Note: the PDK is modified. The flow below ran on IHP SG13G2 with a modified .lib file, in which the cells' delays, pin capacitances and power were randomly rescaled. The results are therefore not those of the original IHP SG13G2. The other PDK files (.lef, .gds, wire RC) are unchanged.

$ cat config.mk
export PLATFORM = ihp-sg13g2
export DESIGN_NAME = fib_seq_gen
export DESIGN_NICKNAME = d
export VERILOG_FILES = /design/src/rtl/fib_seq_gen.sv
export SDC_FILE = /design/constraint.sdc
export NUM_CORES = 1
export LEC_CHECK = 0
export ABC_AREA = 1
export CORE_UTILIZATION = 64
export DETAILED_ROUTE_END_ITERATION = 8
export DONT_BUFFER_PORTS = 1
export GPL_ROUTABILITY_DRIVEN = 1
export LIB_FILES = /design/modified/sg13g2_stdcell_typ_1p20V_25C.lib
export MAX_ROUTING_LAYER = Metal4
export PLACE_DENSITY = 0.93
export SLEW_MARGIN = 40
export SYNTH_ARGS = -nofsm -noshare
export SYNTH_HDL_FRONTEND = slang
export SYNTH_SLANG_ARGS = --single-unit
$ cat constraint.sdc
create_clock -name clk -period 3.4 [get_ports clk]
set_input_delay 0.17 -clock clk [delete_from_list [all_inputs] [get_ports clk]]
set_output_delay 0.17 -clock clk [all_outputs]
set_load 0.02 [all_outputs]
$ cat src/rtl/fib_seq_gen.sv
// Fibonacci-type stream source: programmable seeds and term count, valid/ready output with abort.
// Define FIB_SEQ_SAT_EN to present overflowed terms as all-ones instead of wrapping modulo 2^WIDTH.
module fib_seq_gen #(
    parameter int WIDTH = 32,
    parameter int CNT_W = 16
) (
    input  logic             clk,
    input  logic             rst,
    input  logic             start,
    input  logic [WIDTH-1:0] seed_a,
    input  logic [WIDTH-1:0] seed_b,
    input  logic [CNT_W-1:0] num_terms,
    input  logic             abort,
    input  logic             out_ready,
    output logic [WIDTH-1:0] fib_out,
    output logic             valid,
    output logic             last,
    output logic             busy,
    output logic             done,
    output logic             ovf
);

    typedef enum logic {IDLE, RUN} state_t;

    state_t           state, state_next;
    logic [WIDTH-1:0] cur, nxt;
    logic             cur_wrap, nxt_wrap;
    logic [CNT_W-1:0] remaining;
    logic             ovf_r, done_r;
    logic [WIDTH:0]   sum;
    logic             handshake, is_last;
    logic             accept_start, advance, done_next;

    assign sum       = {1'b0, cur} + {1'b0, nxt};
    assign handshake = (state == RUN) && out_ready;
    assign is_last   = (remaining == CNT_W'(1));

    always_ff @(posedge clk) begin
        if (rst) state <= IDLE;
        else     state <= state_next;
    end

    // Abort takes priority over a same-cycle handshake; the last beat does not advance the pipeline.
    always_comb begin
        state_next   = state;
        accept_start = 1'b0;
        advance      = 1'b0;
        done_next    = 1'b0;
        case (state)
            IDLE: begin
                if (start) begin
                    accept_start = 1'b1;
                    if (num_terms != '0) state_next = RUN;
                    else                 done_next  = 1'b1;
                end
            end
            RUN: begin
                if (abort) begin
                    state_next = IDLE;
                end else if (handshake) begin
                    if (is_last) begin
                        state_next = IDLE;
                        done_next  = 1'b1;
                    end else begin
                        advance = 1'b1;
                    end
                end
            end
            default: state_next = IDLE;
        endcase
    end

    // ovf picks up a wrap only as the wrapped term moves onto fib_out.
    always_ff @(posedge clk) begin
        if (rst) begin
            cur       <= '0;
            nxt       <= '0;
            cur_wrap  <= 1'b0;
            nxt_wrap  <= 1'b0;
            remaining <= '0;
            ovf_r     <= 1'b0;
            done_r    <= 1'b0;
        end else begin
            done_r <= done_next;
            if (accept_start) begin
                cur       <= seed_a;
                nxt       <= seed_b;
                cur_wrap  <= 1'b0;
                nxt_wrap  <= 1'b0;
                remaining <= num_terms;
                ovf_r     <= 1'b0;
            end else if (advance) begin
                cur       <= nxt;
                cur_wrap  <= nxt_wrap;
                nxt       <= sum[WIDTH-1:0];
                nxt_wrap  <= sum[WIDTH] | cur_wrap | nxt_wrap;
                remaining <= remaining - CNT_W'(1);
                if (nxt_wrap) ovf_r <= 1'b1;
            end
        end
    end

    assign valid = (state == RUN);
    assign busy  = (state == RUN);
    assign last  = valid && is_last;
    assign done  = done_r;
    assign ovf   = ovf_r;

`ifdef FIB_SEQ_SAT_EN
    assign fib_out = cur_wrap ? {WIDTH{1'b1}} : cur;
`else
    assign fib_out = cur;
`endif

endmodule
$ cat ihp-sg13g2_excerpts/config.mk
# Some lines of ihp-sg13g2/config.mk
# A value set with ?= is a default, which the design's own settings replace.
export DONT_USE_CELLS += \
sg13g2_lgcp_1 \
sg13g2_sighold \
sg13g2_slgcp_1 \
sg13g2_dfrbp_2
export IO_PLACER_V ?= Metal2
export IO_PLACER_H ?= Metal3
export MIN_ROUTING_LAYER    ?= Metal2
export MAX_ROUTING_LAYER    ?= Metal5
$ cat ihp-sg13g2_excerpts/tech.lef
# Some lines of ihp-sg13g2/lef/sg13g2_tech.lef
LAYER Metal2
  TYPE ROUTING ;
  DIRECTION VERTICAL ;
  PITCH 0.48 ;
  WIDTH 0.20 ;
END Metal2
LAYER Metal3
  TYPE ROUTING ;
  DIRECTION HORIZONTAL ;
  PITCH 0.42 ;
  WIDTH 0.20 ;
END Metal3
LAYER Metal4
  TYPE ROUTING ;
  DIRECTION VERTICAL ;
  PITCH 0.48 ;
  WIDTH 0.20 ;
END Metal4
LAYER Metal5
  TYPE ROUTING ;
  DIRECTION HORIZONTAL ;
  PITCH 0.42 ;
  WIDTH 0.20 ;
END Metal5
# Some lines of ihp-sg13g2/lef/sg13g2_stdcell.lef
SITE CoreSite
  CLASS CORE ;
  SIZE 0.48 BY 3.78 ;
END CoreSite
$ cat ihp-sg13g2_excerpts/setRC.tcl
# Some lines of ihp-sg13g2/setRC.tcl
# kohm/um and pF/um, for estimates until the routed wires are extracted.
set_layer_rc -layer Metal2 -resistance 2.53519E-03 -capacitance 1.69121E-04
set_layer_rc -layer Metal3 -resistance 1.54329E-03 -capacitance 1.82832E-04
set_layer_rc -layer Metal4 -resistance 6.31424E-04 -capacitance 1.66454E-04
set_layer_rc -layer Metal5 -resistance 6.84051E-04 -capacitance 8.57431E-05
set_wire_rc -signal -resistance 2.07259E-03 -capacitance 1.73072E-04
set_wire_rc -clock -resistance 2.48603E-03 -capacitance 1.44812E-04
$ cat ihp-sg13g2_excerpts/modified/cells.lib
/* modified .lib (not the original values) */
/* Excerpt of the modified library that the flow read. It holds, for a selection of cell families,
   the type with the most instances after synthesis of run 1. Some cells of the worst setup path
   after synthesis of run 1 are included. Some of that path's arcs have their delay table, with only
   the index points near the path's slews and loads. Further tables are examples, with their first
   few index points only. Everything else is left out. */
/* /design/modified/sg13g2_stdcell_typ_1p20V_25C.lib (modified) */
library (sg13g2_stdcell_typ_1p20V_25C) {
  delay_model : table_lookup;
  capacitive_load_unit (1,pf);
  leakage_power_unit : "1pW";
  time_unit : "1ns";
  voltage_unit : "1V";
  input_threshold_pct_fall : 50;
  input_threshold_pct_rise : 50;
  nom_voltage : 1.2;
  output_threshold_pct_fall : 50;
  output_threshold_pct_rise : 50;
  slew_lower_threshold_pct_fall : 20;
  slew_lower_threshold_pct_rise : 20;
  slew_upper_threshold_pct_fall : 80;
  slew_upper_threshold_pct_rise : 80;
  power_lut_template (POWER_7x7ds1) {
    variable_1 : input_transition_time;
    variable_2 : total_output_net_capacitance;
  }
  lu_table_template (TIMING_DELAY_7x7ds1) {
    variable_1 : input_net_transition;
    variable_2 : total_output_net_capacitance;
  }
  power_lut_template (passive_POWER_7x1ds1) {
    variable_1 : input_transition_time;
  }
  cell (sg13g2_a21oi_1) {
    area : 9.072;
    cell_leakage_power : 114.477;
    pin (Y) {
      direction : "output";
      function : "!((A1*A2)+B1)";
      max_capacitance : 0.3;
    }
    pin (A1) {
      direction : "input";
      capacitance : 0.00316462;
    }
    pin (A2) {
      direction : "input";
      capacitance : 0.00320196;
    }
    pin (B1) {
      direction : "input";
      capacitance : 0.0030222;
    }
  }
  cell (sg13g2_a21oi_2) {
    area : 14.5152;
    pin (Y) {
      direction : "output";
      function : "!((A1*A2)+B1)";
      max_capacitance : 0.6;
      timing () {
        related_pin : "A1";
        timing_sense : negative_unate;
        timing_type : combinational;
        cell_fall (TIMING_DELAY_7x7ds1) {
          index_1 ("0.0966, 0.174");
          index_2 ("0.001, 0.0468");
          values ( \
            "0.0649984, 0.179173", \
            "0.0822786, 0.216739" \
          );
        }
      }
    }
    pin (A1) {
      direction : "input";
      capacitance : 0.00610369;
    }
    pin (A2) {
      direction : "input";
      capacitance : 0.00638429;
    }
    pin (B1) {
      direction : "input";
      capacitance : 0.00592212;
    }
  }
  cell (sg13g2_and2_1) {
    area : 9.072;
    cell_leakage_power : 211.919;
    pin (X) {
      direction : "output";
      function : "(A*B)";
      max_capacitance : 0.3;
      timing () {
        related_pin : "A";
        timing_sense : positive_unate;
        timing_type : combinational;
        cell_rise (TIMING_DELAY_7x7ds1) {
          index_1 ("0.0186, 0.0966");
          index_2 ("0.001, 0.0234");
          values ( \
            "0.0457453, 0.0932066", \
            "0.0679562, 0.116089" \
          );
        }
      }
    }
    pin (A) {
      direction : "input";
      capacitance : 0.00254256;
    }
    pin (B) {
      direction : "input";
      capacitance : 0.00253612;
    }
  }
  cell (sg13g2_buf_1) {
    area : 7.2576;
    cell_leakage_power : 121.349;
    pin (X) {
      direction : "output";
      function : "A";
      max_capacitance : 0.3;
      timing () {
        related_pin : "A";
        timing_sense : positive_unate;
        timing_type : combinational;
        cell_rise (TIMING_DELAY_7x7ds1) {
          index_1 ("0.0186, 0.0966, 0.174");
          index_2 ("0.001, 0.0234, 0.039");
          values ( \
            "0.0392637, 0.0910989, 0.125524", \
            "0.0655497, 0.11789, 0.152371", \
            "0.0819925, 0.134915, 0.169331" \
          );
        }
      }
    }
    pin (A) {
      direction : "input";
      capacitance : 0.00307821;
    }
  }
  cell (sg13g2_dfrbpq_1) {
    area : 48.9888;
    cell_leakage_power : 556.462;
    pin (Q) {
      direction : "output";
      function : "IQ";
      max_capacitance : 0.3;
      timing () {
        related_pin : "CLK";
        timing_sense : non_unate;
        timing_type : rising_edge;
        cell_rise (TIMING_DELAY_7x7ds1) {
          index_1 ("0.0186, 0.0966, 0.174");
          index_2 ("0.001, 0.0234, 0.039, 0.0648");
          values ( \
            "0.182885, 0.259221, 0.3099, 0.393988", \
            "0.226843, 0.303851, 0.354667, 0.438336", \
            "0.256876, 0.333742, 0.384545, 0.468201" \
          );
        }
      }
    }
    pin (CLK) {
      direction : "input";
      capacitance : 0.00384986;
      internal_power () {
        rise_power (passive_POWER_7x1ds1) {
          index_1 ("0.0186, 0.0966, 0.174");
          values ( \
            "0.00839557, 0.00810198, 0.00812204" \
          );
        }
      }
    }
    pin (D) {
      direction : "input";
      capacitance : 0.00197327;
    }
    pin (RESET_B) {
      direction : "input";
      capacitance : 0.00707046;
    }
    ff (IQ,IQN) {
      clear : "RESET_B'";
      clocked_on : "CLK";
      next_state : "D";
    }
  }
  cell (sg13g2_inv_1) {
    area : 5.4432;
    cell_leakage_power : 59.223;
    pin (Y) {
      direction : "output";
      function : "!(A)";
      max_capacitance : 0.3;
    }
    pin (A) {
      direction : "input";
      capacitance : 0.00318287;
    }
  }
  cell (sg13g2_inv_2) {
    area : 7.2576;
    pin (Y) {
      direction : "output";
      function : "!(A)";
      max_capacitance : 0.6;
      timing () {
        related_pin : "A";
        timing_sense : negative_unate;
        timing_type : combinational;
        cell_fall (TIMING_DELAY_7x7ds1) {
          index_1 ("0.0186, 0.0966");
          index_2 ("0.001, 0.0468, 0.078");
          values ( \
            "0.0140153, 0.0580502, 0.0859864", \
            "0.0277167, 0.0949717, 0.125582" \
          );
        }
      }
    }
    pin (A) {
      direction : "input";
      capacitance : 0.00629912;
    }
  }
  cell (sg13g2_nand2_1) {
    area : 7.2576;
    cell_leakage_power : 104.807;
    pin (Y) {
      direction : "output";
      function : "!(A*B)";
      max_capacitance : 0.3;
    }
    pin (A) {
      direction : "input";
      capacitance : 0.00337654;
    }
    pin (B) {
      direction : "input";
      capacitance : 0.0034844;
    }
  }
  cell (sg13g2_nand2_2) {
    area : 10.8864;
    pin (Y) {
      direction : "output";
      function : "!(A*B)";
      max_capacitance : 0.6;
      timing () {
        related_pin : "A";
        timing_sense : negative_unate;
        timing_type : combinational;
        cell_fall (TIMING_DELAY_7x7ds1) {
          index_1 ("0.0186, 0.0966, 0.174");
          index_2 ("0.001, 0.0468, 0.078");
          values ( \
            "0.0369195, 0.170888, 0.25933", \
            "0.0647234, 0.225947, 0.315464", \
            "0.080411, 0.273771, 0.36878" \
          );
        }
      }
    }
    pin (A) {
      direction : "input";
      capacitance : 0.0065422;
    }
    pin (B) {
      direction : "input";
      capacitance : 0.00668436;
    }
  }
  cell (sg13g2_nor2_1) {
    area : 7.2576;
    cell_leakage_power : 93.7036;
    pin (Y) {
      direction : "output";
      function : "!(A+B)";
      max_capacitance : 0.3;
      internal_power () {
        related_pin : "B";
        rise_power (POWER_7x7ds1) {
          index_1 ("0.0186, 0.0966");
          index_2 ("0.001, 0.0234");
          values ( \
            "0.00105204, 0.00124882", \
            "0.00101276, 0.00112952" \
          );
        }
      }
    }
    pin (A) {
      direction : "input";
      capacitance : 0.00370963;
    }
    pin (B) {
      direction : "input";
      capacitance : 0.00356125;
    }
  }
  cell (sg13g2_nor2_2) {
    area : 10.8864;
    pin (Y) {
      direction : "output";
      function : "!(A+B)";
      max_capacitance : 0.3;
      timing () {
        related_pin : "B";
        timing_sense : negative_unate;
        timing_type : combinational;
        cell_rise (TIMING_DELAY_7x7ds1) {
          index_1 ("0.0186, 0.0966");
          index_2 ("0.001, 0.0234, 0.039");
          values ( \
            "0.0313715, 0.10031, 0.146425", \
            "0.0521007, 0.134574, 0.181724" \
          );
        }
      }
    }
    pin (A) {
      direction : "input";
      capacitance : 0.00708005;
    }
    pin (B) {
      direction : "input";
      capacitance : 0.00683727;
    }
  }
  cell (sg13g2_o21ai_1) {
    area : 9.072;
    cell_leakage_power : 157.034;
    pin (Y) {
      direction : "output";
      function : "!((A1+A2)*B1)";
      max_capacitance : 0.3;
      timing () {
        related_pin : "A1";
        timing_sense : negative_unate;
        timing_type : combinational;
        cell_rise (TIMING_DELAY_7x7ds1) {
          index_1 ("0.0186, 0.0966");
          index_2 ("0.001, 0.0234, 0.039");
          values ( \
            "0.0541416, 0.181138, 0.268097", \
            "0.0772321, 0.207386, 0.294574" \
          );
        }
      }
      internal_power () {
        related_pin : "B1";
        rise_power (POWER_7x7ds1) {
          index_1 ("0.0186, 0.0966");
          index_2 ("0.001, 0.0234, 0.039");
          values ( \
            "0.00103568, 0.00134975, 0.00134509", \
            "0.000941892, 0.00120541, 0.00122924" \
          );
        }
      }
    }
    pin (A1) {
      direction : "input";
      capacitance : 0.00323669;
    }
    pin (A2) {
      direction : "input";
      capacitance : 0.00320698;
    }
    pin (B1) {
      direction : "input";
      capacitance : 0.00308124;
    }
  }
  cell (sg13g2_or2_1) {
    area : 9.072;
    cell_leakage_power : 120.64;
    pin (X) {
      direction : "output";
      function : "(A+B)";
      max_capacitance : 0.3;
      timing () {
        related_pin : "A";
        timing_sense : positive_unate;
        timing_type : combinational;
        cell_rise (TIMING_DELAY_7x7ds1) {
          index_1 ("0.0186, 0.0966");
          index_2 ("0.001, 0.0234");
          values ( \
            "0.0698947, 0.151703", \
            "0.115978, 0.198435" \
          );
        }
      }
    }
    pin (A) {
      direction : "input";
      capacitance : 0.00281437;
    }
    pin (B) {
      direction : "input";
      capacitance : 0.00261872;
    }
  }
  cell (sg13g2_tiehi) {
    area : 7.2576;
    cell_leakage_power : 67.3567;
    pin (L_HI) {
      direction : "output";
      function : "1";
    }
  }
  cell (sg13g2_xnor2_1) {
    area : 14.5152;
    cell_leakage_power : 225.93;
    pin (Y) {
      direction : "output";
      function : "!(A^B)";
      max_capacitance : 0.3;
      timing () {
        related_pin : "A";
        timing_sense : non_unate;
        timing_type : combinational;
        cell_rise (TIMING_DELAY_7x7ds1) {
          index_1 ("0.0186, 0.0966");
          index_2 ("0.001, 0.0234");
          values ( \
            "0.0505884, 0.173366", \
            "0.0762022, 0.203282" \
          );
        }
      }
    }
    pin (A) {
      direction : "input";
      capacitance : 0.00646506;
    }
    pin (B) {
      direction : "input";
      capacitance : 0.00585156;
    }
  }
}
(results with the modified .lib)
# ---- Word level (Yosys, flattened, before mapping)
# Index checks and enable logic that the tools add are counted.
# W data, S select, Z words.
dict set report classes {
  muxes 23
  n_eq_ne 1
  n_reduce_logical 6
  add_sub_neg 2
  bitwise 3
}
# op n
set ops {}
lappend ops {{$mux W32} 4}
lappend ops {{$add A32 B32 Y33} 1}
lappend ops {{$mux W16} 2}
lappend ops {{$eq A16 B1 Y1 const B} 1}
lappend ops {{$reduce_bool A16 Y1} 1}
lappend ops {{$sub A16 B1 Y16 const B} 1}
lappend ops {{$mux W1} 15}
lappend ops {{$pmux W1 S2} 2}
lappend ops {{$logic_and A1 B1 Y1} 2}
lappend ops {{$or A1 B1 Y1} 2}
lappend ops {{$reduce_and A2 Y1} 1}
lappend ops {{$reduce_bool A2 Y1} 1}
lappend ops {{$reduce_or A2 Y1} 1}
lappend ops {{$not A1 Y1} 1}
dict set report totals {
  output_inout_bits 37
  wordCells 43
  inputBits 85
  regBits 85
}

# ---- Depth between registers and ports, before layout
# Gate-level depths: netlist of run 1.
dict set report depth {
  ltp_word 7
  ltp_mapped 25
  ltp_nobuf 25
}

# ---- Worst setup path after synthesis of run 1
# OpenSTA, ideal clock, no wires.
dict set report synth_timing {
  path_type {reg2reg}
  startpoint {reg cur[0], in the netlist fib_out[0]}
  endpoint {reg nxt[30]}
  setup_time_ns 0.134
  path_slack_ns 0.957
  required_ns 3.266
  stages_incl_launch_ff 25
  path_buffers 0
  period_less_slack_ns 2.443
  arrival_time_ns 2.309
  cell_sequence {dfrbpq_1 > and2_2 > inv_2 > o21ai_1 > a21oi_2 > o21ai_1 > and2_1 > o21ai_1 > nor2_2 > o21ai_1 > o21ai_1 > a21oi_2 > o21ai_1 > a21oi_2 > o21ai_1 > a21oi_2 > o21ai_1 > nand2_2 > a21oi_2 > o21ai_1 > a21oi_2 > o21ai_1 > and2_1 > o21ai_1 > and2_1}
}
dict set report synth_via {
  elab_chain_len 3
}
# element line
set synth_lines {}
lappend synth_lines {{start, declared} 26} ;# logic [WIDTH-1:0] cur, nxt;
lappend synth_lines {{start signal, assigned} 93} ;# cur <= nxt;
lappend synth_lines {{$add A32 B32 Y33} 34} ;# assign sum = {1'b0, cur} + {1'b0, nxt};
lappend synth_lines {{$mux W32} 92} ;# end else if (advance) begin
lappend synth_lines {{$mux W32} 85} ;# if (accept_start) begin
lappend synth_lines {{end signal, assigned} 95} ;# nxt <= sum[WIDTH-1:0];
lappend synth_lines {{end, declared} 26}
# Every way passes these cells. The select of a mux whose other input is x is not followed.
# A chain may end at the register's enable or synchronous reset.

# ---- Worst setup path in the final report of run 1
dict set report layout_timing {
  startpoint {reg cur[1], in the netlist fib_out[1]}
  endpoint {reg nxt[31]}
}
# The elaborated chain is that of the path after synthesis.

# ---- Cells and area after synthesis of run 1, for the excerpt's cell types
# cell n area_um2
set synth_cells_by_type {}
lappend synth_cells_by_type {nor2_1 162 1175.7}
lappend synth_cells_by_type {inv_1 157 854.6}
lappend synth_cells_by_type {o21ai_1 117 1061.4}
lappend synth_cells_by_type {dfrbpq_1 85 4164.0}
lappend synth_cells_by_type {a21oi_1 57 517.1}
lappend synth_cells_by_type {nand2_1 56 406.4}
lappend synth_cells_by_type {and2_1 47 426.4}
lappend synth_cells_by_type {buf_1 38 275.8}
lappend synth_cells_by_type {xnor2_1 20 290.3}
lappend synth_cells_by_type {a21oi_2 9 130.6}
lappend synth_cells_by_type {nor2_2 2 21.8}
lappend synth_cells_by_type {or2_1 2 18.1}
lappend synth_cells_by_type {inv_2 2 14.5}
lappend synth_cells_by_type {nand2_2 1 10.9}
lappend synth_cells_by_type {tiehi 1 7.3}
lappend synth_cells_by_type {{other types (13)} 119 1390.7}
lappend synth_cells_by_type {{all cells} 875 10765.7}

# ---- Slew, load and delay along the worst setup path after synthesis of run 1
# OpenSTA, ideal clock, no wires.
dict set report synth_path_start {
  path_type {reg2reg}
  launch_clock_arrival_ns 0.0000
}
# cell pins edges input_slew_ns fanout load_cap_pF arc_delay_ns out_arrival_ns
set synth_arcs {}
lappend synth_arcs {dfrbpq_1 {CLK to Q} {rise to rise} 0.0000 3 0.0258 0.2563 0.2563}
lappend synth_arcs {and2_2 {A to X} {rise to rise} 0.1318 2 0.0129 0.1042 0.3605}
lappend synth_arcs {inv_2 {A to Y} {rise to fall} 0.0333 1 0.0030 0.0187 0.3792}
lappend synth_arcs {o21ai_1 {A2 to Y} {fall to rise} 0.0111 2 0.0119 0.1072 0.4864}
lappend synth_arcs {a21oi_2 {A1 to Y} {rise to fall} 0.1245 3 0.0119 0.1001 0.5865}
lappend synth_arcs {o21ai_1 {A2 to Y} {fall to rise} 0.0717 2 0.0062 0.0941 0.6806}
lappend synth_arcs {and2_1 {A to X} {rise to rise} 0.0838 2 0.0070 0.0772 0.7578}
lappend synth_arcs {o21ai_1 {A2 to Y} {rise to fall} 0.0302 2 0.0092 0.0631 0.8209}
lappend synth_arcs {nor2_2 {B to Y} {fall to rise} 0.0615 2 0.0067 0.0622 0.8832}
lappend synth_arcs {o21ai_1 {A2 to Y} {rise to fall} 0.0536 2 0.0088 0.0686 0.9517}
lappend synth_arcs {o21ai_1 {A2 to Y} {fall to rise} 0.0599 2 0.0119 0.1236 1.0754}
lappend synth_arcs {a21oi_2 {A1 to Y} {rise to fall} 0.1258 2 0.0088 0.0924 1.1678}
lappend synth_arcs {o21ai_1 {A2 to Y} {fall to rise} 0.0640 2 0.0120 0.1257 1.2935}
lappend synth_arcs {a21oi_2 {A1 to Y} {rise to fall} 0.1270 2 0.0088 0.0927 1.3862}
lappend synth_arcs {o21ai_1 {A2 to Y} {fall to rise} 0.0642 2 0.0120 0.1258 1.5120}
lappend synth_arcs {a21oi_2 {A1 to Y} {rise to fall} 0.1270 2 0.0088 0.0927 1.6048}
lappend synth_arcs {o21ai_1 {A2 to Y} {fall to rise} 0.0642 2 0.0126 0.1293 1.7341}
lappend synth_arcs {nand2_2 {A to Y} {rise to fall} 0.1315 2 0.0095 0.1044 1.8385}
lappend synth_arcs {a21oi_2 {A1 to Y} {fall to rise} 0.0786 2 0.0070 0.0819 1.9204}
lappend synth_arcs {o21ai_1 {A2 to Y} {rise to fall} 0.0614 2 0.0095 0.0731 1.9935}
lappend synth_arcs {a21oi_2 {A1 to Y} {fall to rise} 0.0610 3 0.0096 0.0840 2.0775}
lappend synth_arcs {o21ai_1 {A2 to Y} {rise to fall} 0.0711 2 0.0056 0.0614 2.1389}
lappend synth_arcs {and2_1 {A to X} {fall to fall} 0.0446 1 0.0032 0.0504 2.1893}
lappend synth_arcs {o21ai_1 {A1 to Y} {fall to rise} 0.0165 1 0.0025 0.0623 2.2516}
lappend synth_arcs {and2_1 {A to X} {rise to rise} 0.0527 1 0.0020 0.0575 2.3090}
dict set report synth_capture {
  arrival_time_ns 2.3090
  required_ns 3.2660
  path_slack_ns 0.9570
}

(results with the modified .lib)
==> results of run 1 <==
[layer usage]
| metal | vias to the layer above | wire length [um] |
|---|---|---|
| Metal1 | 3019 | - |
| Metal2 | 2429 | 11980 |
| Metal3 | 189 | 9117 |
| Metal4 | 0 | 999 |
| Metal5 | - | 0 |
[timing repair]
item | CTS | global route
hold buffers | 4 | 0
resized for setup | 0 | 0
endpoints found under the hold margin | 24 | 0
[worst max-delay path by stage]
stage,endpoint,slack [ns],depth (start not counted)
after global routing,nxt_wrap,0.35,23
final,nxt[31],0.57,23
after global placement,nxt[30],0.72,23
after floorplan,nxt[30],0.96,24
after CTS,nxt[31],0.57,23
after detailed placement,nxt[31],0.62,23
[worst reg2reg max path, stage by stage (launching register included)]
cell	delay [ns]
dfrbpq_1	0.30
nor2_1	0.11
o21ai_1	0.16
a21oi_2	0.12
o21ai_1	0.11
and3_1	0.10
o21ai_1	0.07
o21ai_1	0.15
a21oi_2	0.11
o21ai_1	0.14
a21oi_2	0.10
o21ai_1	0.14
a21oi_2	0.11
o21ai_1	0.16
and2_1	0.10
o21ai_1	0.05
and2_2	0.07
o21ai_1	0.11
and2_1	0.09
o21ai_1	0.06
o21ai_1	0.10
o21ai_1	0.06
o21ai_1	0.08
a21oi_1	0.08
[area by class of cell]
type,count,area (um2)
multi-input cells,591,5441
flip-flops and latches,85,4164
fillers,789,4081
inverters,159,869.1
tie cells,85,616.9
clock buffers,28,491.7
repair buffers,56,442.7
[sequential cells by signal, summed over array words and instances (netlist names)]
| name | flops |
|---|---|
| nxt | 32 |
| cur_wrap | 1 |
| nxt_wrap | 1 |
| remaining | 16 |
| done | 1 |
| busy | 1 |
| ovf | 1 |
| fib_out | 32 |
[logic make-up after synthesis]
family | after synthesis | synth area share (%)
AND/OR/NAND/NOR | 306 | 22.40
AO/OA/AOI/OAI | 253 | 23.82
buffers and inverters | 198 | 10.72
flip-flops | 85 | 38.68
XOR/XNOR | 32 | 4.314
other | 1 | 0.06741
[power groups by stage]
stage / logic [mW] / registers [mW] / clock network (mW)
3_3_place_gp: 0.255 / 1.15 / 0
6_report: 0.277 / 1.15 / 0.596
4_1_cts: 0.271 / 1.15 / 0.607
5_1_grt: 0.318 / 1.15 / 0.649
3_5_place_dp: 0.263 / 1.16 / 0
2_1_floorplan: 0.211 / 1.14 / 0
[per-stage QoR]
step                      hold WS [ns]  power [mW]
final                          0.01678       2.020
after global routing           0.01132       2.121
after CTS                     0.008563       2.027
after detailed placement        0.2506       1.421
after global placement          0.2480       1.410
after floorplan                 0.3029       1.353
[synthesized netlist by cell type (all sizes together)]
| library cell | n | share of area (%) |
|---|---|---|
| and3 | 1 | 0.12 |
| nand2 | 57 | 3.9 |
| a221oi | 6 | 0.81 |
| xor2 | 12 | 1.6 |
| or2 | 2 | 0.17 |
| a21oi | 66 | 6.0 |
| o21ai | 117 | 9.9 |
| nor2b | 15 | 1.3 |
| tiehi | 1 | 0.067 |
| a22oi | 24 | 2.4 |
| and2 | 49 | 4.2 |
| nor4 | 6 | 0.61 |
| xnor2 | 20 | 2.7 |
| nor3 | 7 | 0.59 |
| inv | 159 | 8.1 |
| buf | 39 | 2.6 |
| dfrbpq | 85 | 39 |
| and4 | 1 | 0.13 |
| nand2b | 3 | 0.25 |
| nor2 | 164 | 11 |
| nand4 | 1 | 0.10 |
| a21o | 40 | 4.7 |
==> qor_table.md, run 1 <==
| Quantity | This run | Unit |
|---|---|---|
| Relative max-transition margin | 84.60 | % |
| Largest clock skew in the final design | 0.003807 | ns |
| Share of the clock period used by the worst path after layout | 83.21 | % |
| CP top delay family | compound AO/OA/AOI/OAI gates | - |
| Diodes inserted | 0 | - |
| Total of endpoints with negative setup slack in the final report | 0 | - |
| Gate count after technology mapping | 875 | - |
| Count of nets after finishing | 1080 | - |
| Internal power | 1.411 | mW |
| Cell Chain, Critical Path | nor2_1 > o21ai_1 > a21oi_2 > o21ai_1 > and3_1 > o21ai_1 > o21ai_1 > a21oi_2 > o21ai_1 > a21oi_2 > o21ai_1 > a21oi_2 > o21ai_1 > and2_1 > o21ai_1 > and2_2 > o21ai_1 > and2_1 > o21ai_1 > o21ai_1 > o21ai_1 > o21ai_1 > a21oi_1 | - |
| Overflow left after global routing | 0 | - |
| Number of synthesized register bits | 85 | - |
| Detailed-placement wirelength estimate | 17290 | um |
| Unrepaired setup endpoints after global routing | no | - |
| Final Max Tran Viols | 0 | - |
| Final setup TNS | 0 | ns |
| Switching pwr | 608.8 | uW |
| Detailed-route wire length | 22090 | um |
| Post-route setup slack | 0.5709 | ns |
| Number of antenna violations at the first check in global routing | 0 | - |
| Clock tree from TritonCTS | built | - |
| Largest vdd supply drop | 4514 | uV |
| Portion of the post-synthesis area used by sequential elements | 38.68 | % |
| Cell with the biggest individual delay on the critical path | dfrbpq_1 | - |
| Critical setup path kind | flop to flop | - |
| Number of stages on the worst hold path | 2 | - |
| Clock-pin slew on the worst setup and hold paths | 0.03 | ns |
| I/O pin count | 122 | - |
| Chip Height | 164.7 | um |
| Number of H-tree branching levels | 4 | - |
| Register-to-Register Setup Slack | 0.57 | ns |
| Drt wl/cell | 22.00 | um |
| GRT Metal3 Usage | 16.59 | % |
| Placement Cell Area | 0.01145 | mm2 |
| Standby leakage power | 347.3 | nW |
| Reg2reg path depth | 23 | - |
| Total global-route track usage | 15.58 | % |
| Final hold violation count | 0 | - |
| Min-Delay Path Class | input pin to flop | - |
| Pre-Repair DR Iteration Count | 4 | - |
| Drt first-iter violations | 335 | - |
| Data arrival time of the worst path | 2.98 | ns |
| Final core utilization | 74.66 | % |
| Required time worst endpoint | 3.55 | ns |
| Fmax achieved | 353.5 | MHz |
| Number of antenna-violating nets in the routed design | 0 | - |
| Maximum clock insertion buffer count | 2 | - |
| Clock power frac | 29.5 | % |
| I/O Buffers | 0 | - |
| Worst setup path start | fib_out[1] | - |
| Nature of the critical path endpoint | flop | - |
| Global route hottest layer | Metal2 | - |
| Power per unit of standard cell area | 168.0 | mW/mm2 |
| Area overhead of the layout relative to synthesis | 11.69 | % |
| Routed via count | 5637 | - |
| Maximum number of pins on one net before global-route repair | 22 | - |
| Buffers plus inverters on the worst setup path | 0 | - |
| Commonest non-fill, non-tap cell in the layout | nor2_1 | - |
| Startpoint of the worst-slack reg-to-reg timing path | fib_out[1] | - |
| Cell row count | 33 | - |
| Final standard cell area without fillers | 0.01203 | mm2 |
| Violated checks | max-fanout violations | - |
| First-pass GRT wire length | 35060 | um |
| Fraction of power spent switching nets | 30.14 | % |
| Starting density of the core | 66.85 | % |
| Startpoint class of the critical path | flop | - |
| Total die area | 0.02713 | mm2 |
| Reg-to-Reg End | nxt[31] | - |
| CTS Sinks | 85 | - |
| Combined area of all synthesized cells | 0.01077 | mm2 |
| Number of distinct library cells after synthesis | 28 | - |
| Latest clock arrival within the worst-skew pair | 0.30 | ns |
| Inst Count DP | 969 | - |
| Metal2 track demand over resource in global routing | 29.68 | % |
| Run status | complete, but fails checks | - |
| Crit Path Max Fanout | 4 | - |
| Relative contribution of sequential cells to total power | 56.8 | % |
| Final instance count without filler cells | 1004 | - |
| Die width | 164.7 | um |
| Via count of the first global-routing pass | 5505 | - |
| Proportion of layout cells with a drive suffix above 1 | 4.382 | % |
| Via-to-Cell Ratio | 5.615 | - |
| Most frequent CP cell | o21ai_1 | - |
| Avg Cell Area, Syn | 12.30 | um2 |
| Clk Tree Root Cell | buf_4 | - |
| Slew of the pin with the lowest slew margin | 0.3861 | ns |
| Startpoint of the worst hold path | num_terms[1] | - |
| Post-CTS Repair Setup Buffers | 0 | - |
| Hold-critical path endpoint | remaining[1] | - |
| Top library cells by usage in the layout, fill and taps aside | 162 x nor2_1, 157 x inv_1, 117 x o21ai_1, 85 x dfrbpq_1, 85 x tiehi | - |
| Number of max-fanout violations in the final report | 1 | - |
| Warnings from Yosys | 1 | - |
| Global-route track usage on Metal4 | 0.1859 | % |
| DRC violations left | 0 | - |
| Core area | 0.01611 | mm2 |
| Worst slack after detailed placement | 0.6213 | ns |
| CTS buffer count | 17 | - |
| Clock period minus worst slack | 2.829 | ns |
| Stage delay of the slowest cell on the critical path | 0.30 | ns |
| Gate power share | 13.7 | % |
| Number of tap cells inserted | 0 | - |
| Number of violations of the max-capacitance limit | 0 | - |
| Final weighted congestion in routability-driven placement | 0.6251 | - |
No activity file was read; power rests on OpenSTA's default activity.
==> run 2, diff against run 1 <==
- CORE_UTILIZATION: 64 -> 58
- PLACE_DENSITY: 0.93 -> 0.9
- clock period: 3.4 -> 2.6 ns (I/O delays scaled with it)
(results with the modified .lib)
==> run 2 against run 1 <==
Net effect: core utilization is 1.7 points lower; fmax increased by 3.2%; register-to-register slack worse by 0.71 ns; largest power group unchanged; the run ends with max-fanout violations, negative setup slack unresolved; clock power is 33% higher; largest cell class unchanged; power up 34%; critical path type unchanged.
==> qor_table.md, run 2 (synthesis gave the netlist of run 1 again) <==
| Quantity | This run | Unit |
|---|---|---|
| Run status | complete, but fails checks | - |
| Violated checks | max-fanout violations, negative setup slack | - |
| Metal3 wirelength from detailed routing | 10510 | um |
| Clk Tree Root Cell | buf_4 | - |
| Proportion of layout cells with a drive suffix above 1 | 5.506 | % |
| Final setup TNS | -0.7455 | ns |
| Diodes inserted | 0 | - |
| DR WL Metal4 | 2275 | um |
| Clock period minus worst slack | 2.741 | ns |
| Slew of the pin with the lowest slew margin | 0.3980 | ns |
| Top library cells by usage in the layout, fill and taps aside | 160 x nor2_1, 157 x inv_1, 146 x buf_1, 117 x o21ai_1, 85 x tiehi | - |
| Number of violations of the max-capacitance limit | 0 | - |
| Inst Count DP | 982 | - |
| Final hold violation count | 0 | - |
| Commonest non-fill, non-tap cell in the layout | nor2_1 | - |
| Via-to-Cell Ratio | 5.681 | - |
| Clock-pin slew on the worst setup and hold paths | 0.03 | ns |
| Number of H-tree branching levels | 4 | - |
| Number of stages on the worst hold path | 2 | - |
| Placement Cell Area | 0.01154 | mm2 |
| Die width | 171.2 | um |
| Routed via count | 6397 | - |
| Reg-to-Reg End | nxt[30] | - |
| Standby leakage power | 420.7 | nW |
| Final standard cell area without fillers | 0.01312 | mm2 |
| Fill cell instance count of the final layout | 879 | - |
| Startpoint of the worst hold path | seed_b[1] | - |
| Pre-Repair DR Iteration Count | 5 | - |
| Maximum clock insertion buffer count | 2 | - |
| Fmax achieved | 364.8 | MHz |
| Required time worst endpoint | 2.77 | ns |
| I/O Buffers | 0 | - |
| Unrepaired setup endpoints after global routing | yes | - |
| Stage delay of the slowest cell on the critical path | 0.23 | ns |
| Number of tap cells inserted | 0 | - |
| Most frequent CP cell | o21ai_1 | - |
| Via count of the first global-routing pass | 6363 | - |
| Largest clock skew in the final design | 0.005638 | ns |
| Total global-route track usage | 16.94 | % |
| Hold-critical path endpoint | nxt[1] | - |
| Clock tree from TritonCTS | built | - |
| Final weighted congestion in routability-driven placement | 0.6153 | - |
| I/O pin count | 122 | - |
| CTS buffer count | 17 | - |
| Core area | 0.01797 | mm2 |
| Data arrival time of the worst path | 2.91 | ns |
| Total die area | 0.02932 | mm2 |
| Total of endpoints with negative setup slack in the final report | 7 | - |
| Maximum number of pins on one net before global-route repair | 17 | - |
| Post-route setup slack | -0.1409 | ns |
| CTS Sinks | 85 | - |
| Share of the clock period used by the worst path after layout | 105.4 | % |
| Detailed-placement wirelength estimate | 17560 | um |
| Area overhead of the layout relative to synthesis | 21.87 | % |
| Combined area of the multi-input logic cells | 0.005467 | mm2 |
| Power per unit of standard cell area | 206.0 | mW/mm2 |
| Number of antenna violations at the first check in global routing | 0 | - |
| Startpoint of the worst-slack reg-to-reg timing path | nxt[1] | - |
| Gate power share | 15.3 | % |
| Relative max-transition margin | 84.13 | % |
| Number of max-fanout violations in the final report | 1 | - |
| Wl on Metal2 | 12980 | um |
| Crit Path Max Fanout | 3 | - |
| Final Max Tran Viols | 0 | - |
| Clock power frac | 29.4 | % |
| Switching pwr | 837.1 | uW |
| Overflow left after global routing | 0 | - |
| Cell with the biggest individual delay on the critical path | dfrbpq_2 | - |
| Critical setup path kind | flop to flop | - |
| Starting density of the core | 59.91 | % |
| Chip Height | 171.2 | um |
| Largest vdd supply drop | 2611 | uV |
| Number of antenna-violating nets in the routed design | 0 | - |
| Relative contribution of sequential cells to total power | 55.3 | % |
| Final instance count without filler cells | 1126 | - |
| DRC violations left | 0 | - |
| Fraction of power spent switching nets | 30.97 | % |
| Startpoint class of the critical path | flop | - |
| Count of nets after finishing | 1202 | - |
| Min-Delay Path Class | input pin to flop | - |
| Reg2reg path depth | 26 | - |
| Register-to-Register Setup Slack | -0.14 | ns |
| Drt first-iter violations | 473 | - |
| Detailed-route wire length | 25760 | um |
| Final total power | 2.703 | mW |
| Cell row count | 35 | - |
| Drt wl/cell | 22.88 | um |
| First-pass GRT wire length | 41130 | um |
| Worst slack after detailed placement | -0.05568 | ns |
| Internal power | 1.866 | mW |
| Sequential cell area | 0.004168 | mm2 |
| Nature of the critical path endpoint | flop | - |
| Latest clock arrival within the worst-skew pair | 0.30 | ns |
## run 2: cell types whose count changed in the layout (fill, tap and decap cells not counted), moves of 2 or more
cell	before	now
buf_1	52	146
dlygate4sd3_1	4	22
buf_2	11	21
dfrbpq_1	85	83
dfrbpq_2	0	2
nor2_1	162	160
nor2_2	2	4
## run 2: critical path, delay by kind of cell, from the launching register on
| family | cells | cell delay (ns) |
|---|---|---|
| AND/OR/NAND/NOR | 5 | 0.41 |
| AO/OA/AOI/OAI | 18 | 1.80 |
| buffers and inverters | 3 | 0.16 |
| flip-flops | 1 | 0.23 |
## run 2: metrics by stage
stage | hold slack [ns] | utilization, %
detailed placement | 0.2108 | 64.22
global placement | 0.2109 | 64.22
CTS | 0.0001562 | 73.00
finish | 0.006655 | 73.01
floorplan | 0.2629 | -
global route | 0.0003045 | 73.01
## run 2: per-layer routing
| layer | vias up | GRT usage, % | part of all wire, % |
|---|---|---|---|
| Metal1 | 3253 | - | - |
| Metal2 | 2844 | 31.30 | 50 |
| Metal3 | 300 | 17.20 | 41 |
| Metal4 | 0 | 2.236 | 8.8 |
| Metal5 | - | - | 0 |
## run 2: cell type report
cell class                 count  area share [%]
multi-input combinational    591           41.66
sequential                    85           31.76
timing repair buffer         178           11.50
inverter                     159           6.623
tie                           85           4.701
clock buffer                  28           3.747
## run 2: power groups by stage
| stage | Combinational [mW] | Sequential (mW) | Clock [mW] |
|---|---|---|---|
| final | 0.414 | 1.50 | 0.794 |
| after global routing | 0.468 | 1.50 | 0.859 |
| after CTS | 0.388 | 1.50 | 0.796 |
| after detailed placement | 0.355 | 1.51 | 0 |
| after global placement | 0.344 | 1.50 | 0 |
| after floorplan | 0.276 | 1.49 | 0 |
## run 2: timing repair
action                     CTS  global route
setup buffers              107            16
hold buffers                19             5
setup endpoints to repair    4            16
resized for setup            0            18
pin swaps                   14            28
hold endpoints to repair    28             5
## run 2: worst max-delay path by stage
stage	from	end	slack, ns	cells past startpoint
6_report	nxt[1]	nxt[30]	-0.14	26
5_1_grt	nxt[1]	nxt[30]	-0.39	26
4_1_cts	nxt[0]	nxt[31]	0.002	24
3_5_place_dp	nxt[0]	nxt[30]	-0.06	24
3_3_place_gp	nxt[0]	nxt[30]	0.03	24
2_1_floorplan	fib_out[0]	nxt[30]	0.16	24
==> run 3, diff against run 2 <==
- PLACE_DENSITY: 0.9 -> 0.81
(results with the modified .lib)
==> run 3 against run 2 <==
Net effect: the flow still finishes with violations (max-fanout violations, negative setup slack); clock-buffer cell count stayed put; final area is 4.3% lower; global-route usage is 2.5 points lower; sequential cell count stayed put; first-iteration DRC count is 23% lower; setup slack better by 0.11 ns; sequential power hardly changed; fmax is 4.3% higher; combinational power is 7.2% lower; cell count is 6.4% lower; critical path type unchanged.
==> qor_table.md, run 3 (synthesis gave the netlist of run 1 again) <==
| Quantity | This run | Unit |
|---|---|---|
| Sequential cell area | 0.004166 | mm2 |
| Unrepaired setup endpoints after global routing | yes | - |
| Power per unit of standard cell area | 212.1 | mW/mm2 |
| Final hold violation count | 0 | - |
| Cell row count | 35 | - |
| Min-Delay Path Class | input pin to flop | - |
| Commonest non-fill, non-tap cell in the layout | nor2_1 | - |
| Via-to-Cell Ratio | 5.518 | - |
| Number of tap cells inserted | 0 | - |
| Top library cells by usage in the layout, fill and taps aside | 161 x nor2_1, 157 x inv_1, 117 x o21ai_1, 85 x tiehi | - |
| Combined area of the multi-input logic cells | 0.005458 | mm2 |
| Largest vdd supply drop | 5079 | uV |
| Number of H-tree branching levels | 4 | - |
| Core area | 0.01797 | mm2 |
| First-pass GRT wire length | 35780 | um |
| Clock-pin slew on the worst setup and hold paths | 0.03 | ns |
| Proportion of layout cells with a drive suffix above 1 | 4.744 | % |
| Cell Chain, Critical Path | and2_2 > inv_2 > o21ai_1 > a21oi_2 > o21ai_1 > and2_1 > o21ai_1 > nor2_2 > o21ai_1 > o21ai_1 > a21oi_2 > o21ai_1 > a21oi_2 > o21ai_1 > a21oi_2 > o21ai_1 > nand2_2 > a21oi_2 > o21ai_1 > a21oi_2 > o21ai_1 > o21ai_1 > o21ai_1 > and2_1 | - |
| Final weighted congestion in routability-driven placement | 0.6207 | - |
| Number of antenna violations at the first check in global routing | 0 | - |
| Total die area | 0.02932 | mm2 |
| Critical setup path kind | flop to flop | - |
| Clock tree from TritonCTS | built | - |
| Standby leakage power | 448.0 | nW |
| Data arrival time of the worst path | 2.79 | ns |
| Share of the clock period used by the worst path after layout | 101.1 | % |
| Detailed-route wire length | 22540 | um |
| Fill cell instance count of the final layout | 918 | - |
| Maximum number of pins on one net before global-route repair | 17 | - |
| Run status | complete, but fails checks | - |
| Fmax achieved | 380.6 | MHz |
| Number of max-fanout violations in the final report | 1 | - |
| Required time worst endpoint | 2.77 | ns |
| Crit Path Max Fanout | 3 | - |
| Diodes inserted | 0 | - |
| Worst hold slack after final layout | 0.02122 | ns |
| Maximum clock insertion buffer count | 2 | - |
| Largest clock skew in the final design | 0.007515 | ns |
| Violated checks | max-fanout violations, negative setup slack | - |
| Pre-Repair DR Iteration Count | 5 | - |
| CTS Sinks | 85 | - |
| Detailed-placement wirelength estimate | 17310 | um |
| Number of antenna-violating nets in the routed design | 0 | - |
| Clock period minus worst slack | 2.628 | ns |
| Chip Height | 171.2 | um |
| Number of violations of the max-capacitance limit | 0 | - |
| Post-route setup slack | -0.02756 | ns |
| Routed via count | 5816 | - |
| Starting density of the core | 59.91 | % |
| Die width | 171.2 | um |
| I/O pin count | 122 | - |
| Drt first-iter violations | 362 | - |
| Area overhead of the layout relative to synthesis | 16.68 | % |
| Via count of the first global-routing pass | 5683 | - |
| Drt wl/cell | 21.39 | um |
| Final total power | 2.664 | mW |
| Cell with the biggest individual delay on the critical path | dfrbpq_1 | - |
| Total global-route track usage | 14.49 | % |
| CTS buffer count | 17 | - |
| I/O Buffers | 0 | - |
| Most frequent CP cell | o21ai_1 | - |
| Final Max Tran Viols | 0 | - |
| Slew of the pin with the lowest slew margin | 0.3267 | ns |
| Nature of the critical path endpoint | flop | - |
| DRC violations left | 0 | - |
| Count of nets after finishing | 1130 | - |
| Stage delay of the slowest cell on the critical path | 0.21 | ns |
| Register-to-Register Setup Slack | -0.03 | ns |
| Total of endpoints with negative setup slack in the final report | 1 | - |
| Startpoint class of the critical path | flop | - |
| Relative max-transition margin | 86.97 | % |
| Clk Tree Root Cell | buf_4 | - |
| Latest clock arrival within the worst-skew pair | 0.29 | ns |
| Overflow left after global routing | 0 | - |
## run 3: critical path: cells and delay by family, from the launching register on
kind,cells,cell delay [ns]
buf+inv,1,0.02
compound gates,18,1.84
flops,1,0.21
simple gates,5,0.43
## run 3: timing repair
action | 4_1_cts | 5_1_grt
setup buffers | 13 | 16
gates resized for setup | 0 | 5
pin swaps | 7 | 21
setup endpoints to repair | 4 | 11
hold endpoints to repair | 30 | 1
hold buffers | 20 | 1
## run 3: metrics by stage
step	area (um2)	TNS, ns	setup slack [ns]	instances	utilization [%]
finish	12560	-0.02756	-0.02756	1054	69.90
global route	12560	-0.8495	-0.2187	1054	69.90
CTS	12430	-0.01155	-0.007331	1040	69.19
detailed placement	11520	-0.1551	-0.05981	979	64.11
global placement	11520	0	0.01229	979	64.11
floorplan	11380	0	0.1570	959	-
## run 3: area by class of cell
cell class	count	area share (%)
clock buffer	28	3.914
inverter	159	6.918
multi-input combinational	591	43.44
sequential	85	33.16
tie	85	4.910
timing repair buffer	106	7.655
## run 3: layer usage
layer	track usage (%)	wire length, um	vias up	share of wire (%)
Metal2	27.61	12200	2519	54
Metal4	0	974	0	4.3
Metal3	15.55	9369	187	42
Metal5	-	0	-	0
Metal1	-	-	3110	-
## run 3: power breakdown
group | internal, mW | switching, mW
Clock | 0.327 | 0.458
Sequential | 1.43 | 0.0702
Combinational | 0.105 | 0.278
Total | 1.86 | 0.807
## run 3: final timing paths
check	depth (start not counted)	endpoint	from
min	3	nxt[10]	seed_b[10]
min reg2reg	2	nxt[1]	nxt[1]
max reg2reg	24	nxt[30]	nxt[0]
max	24	nxt[30]	nxt[0]
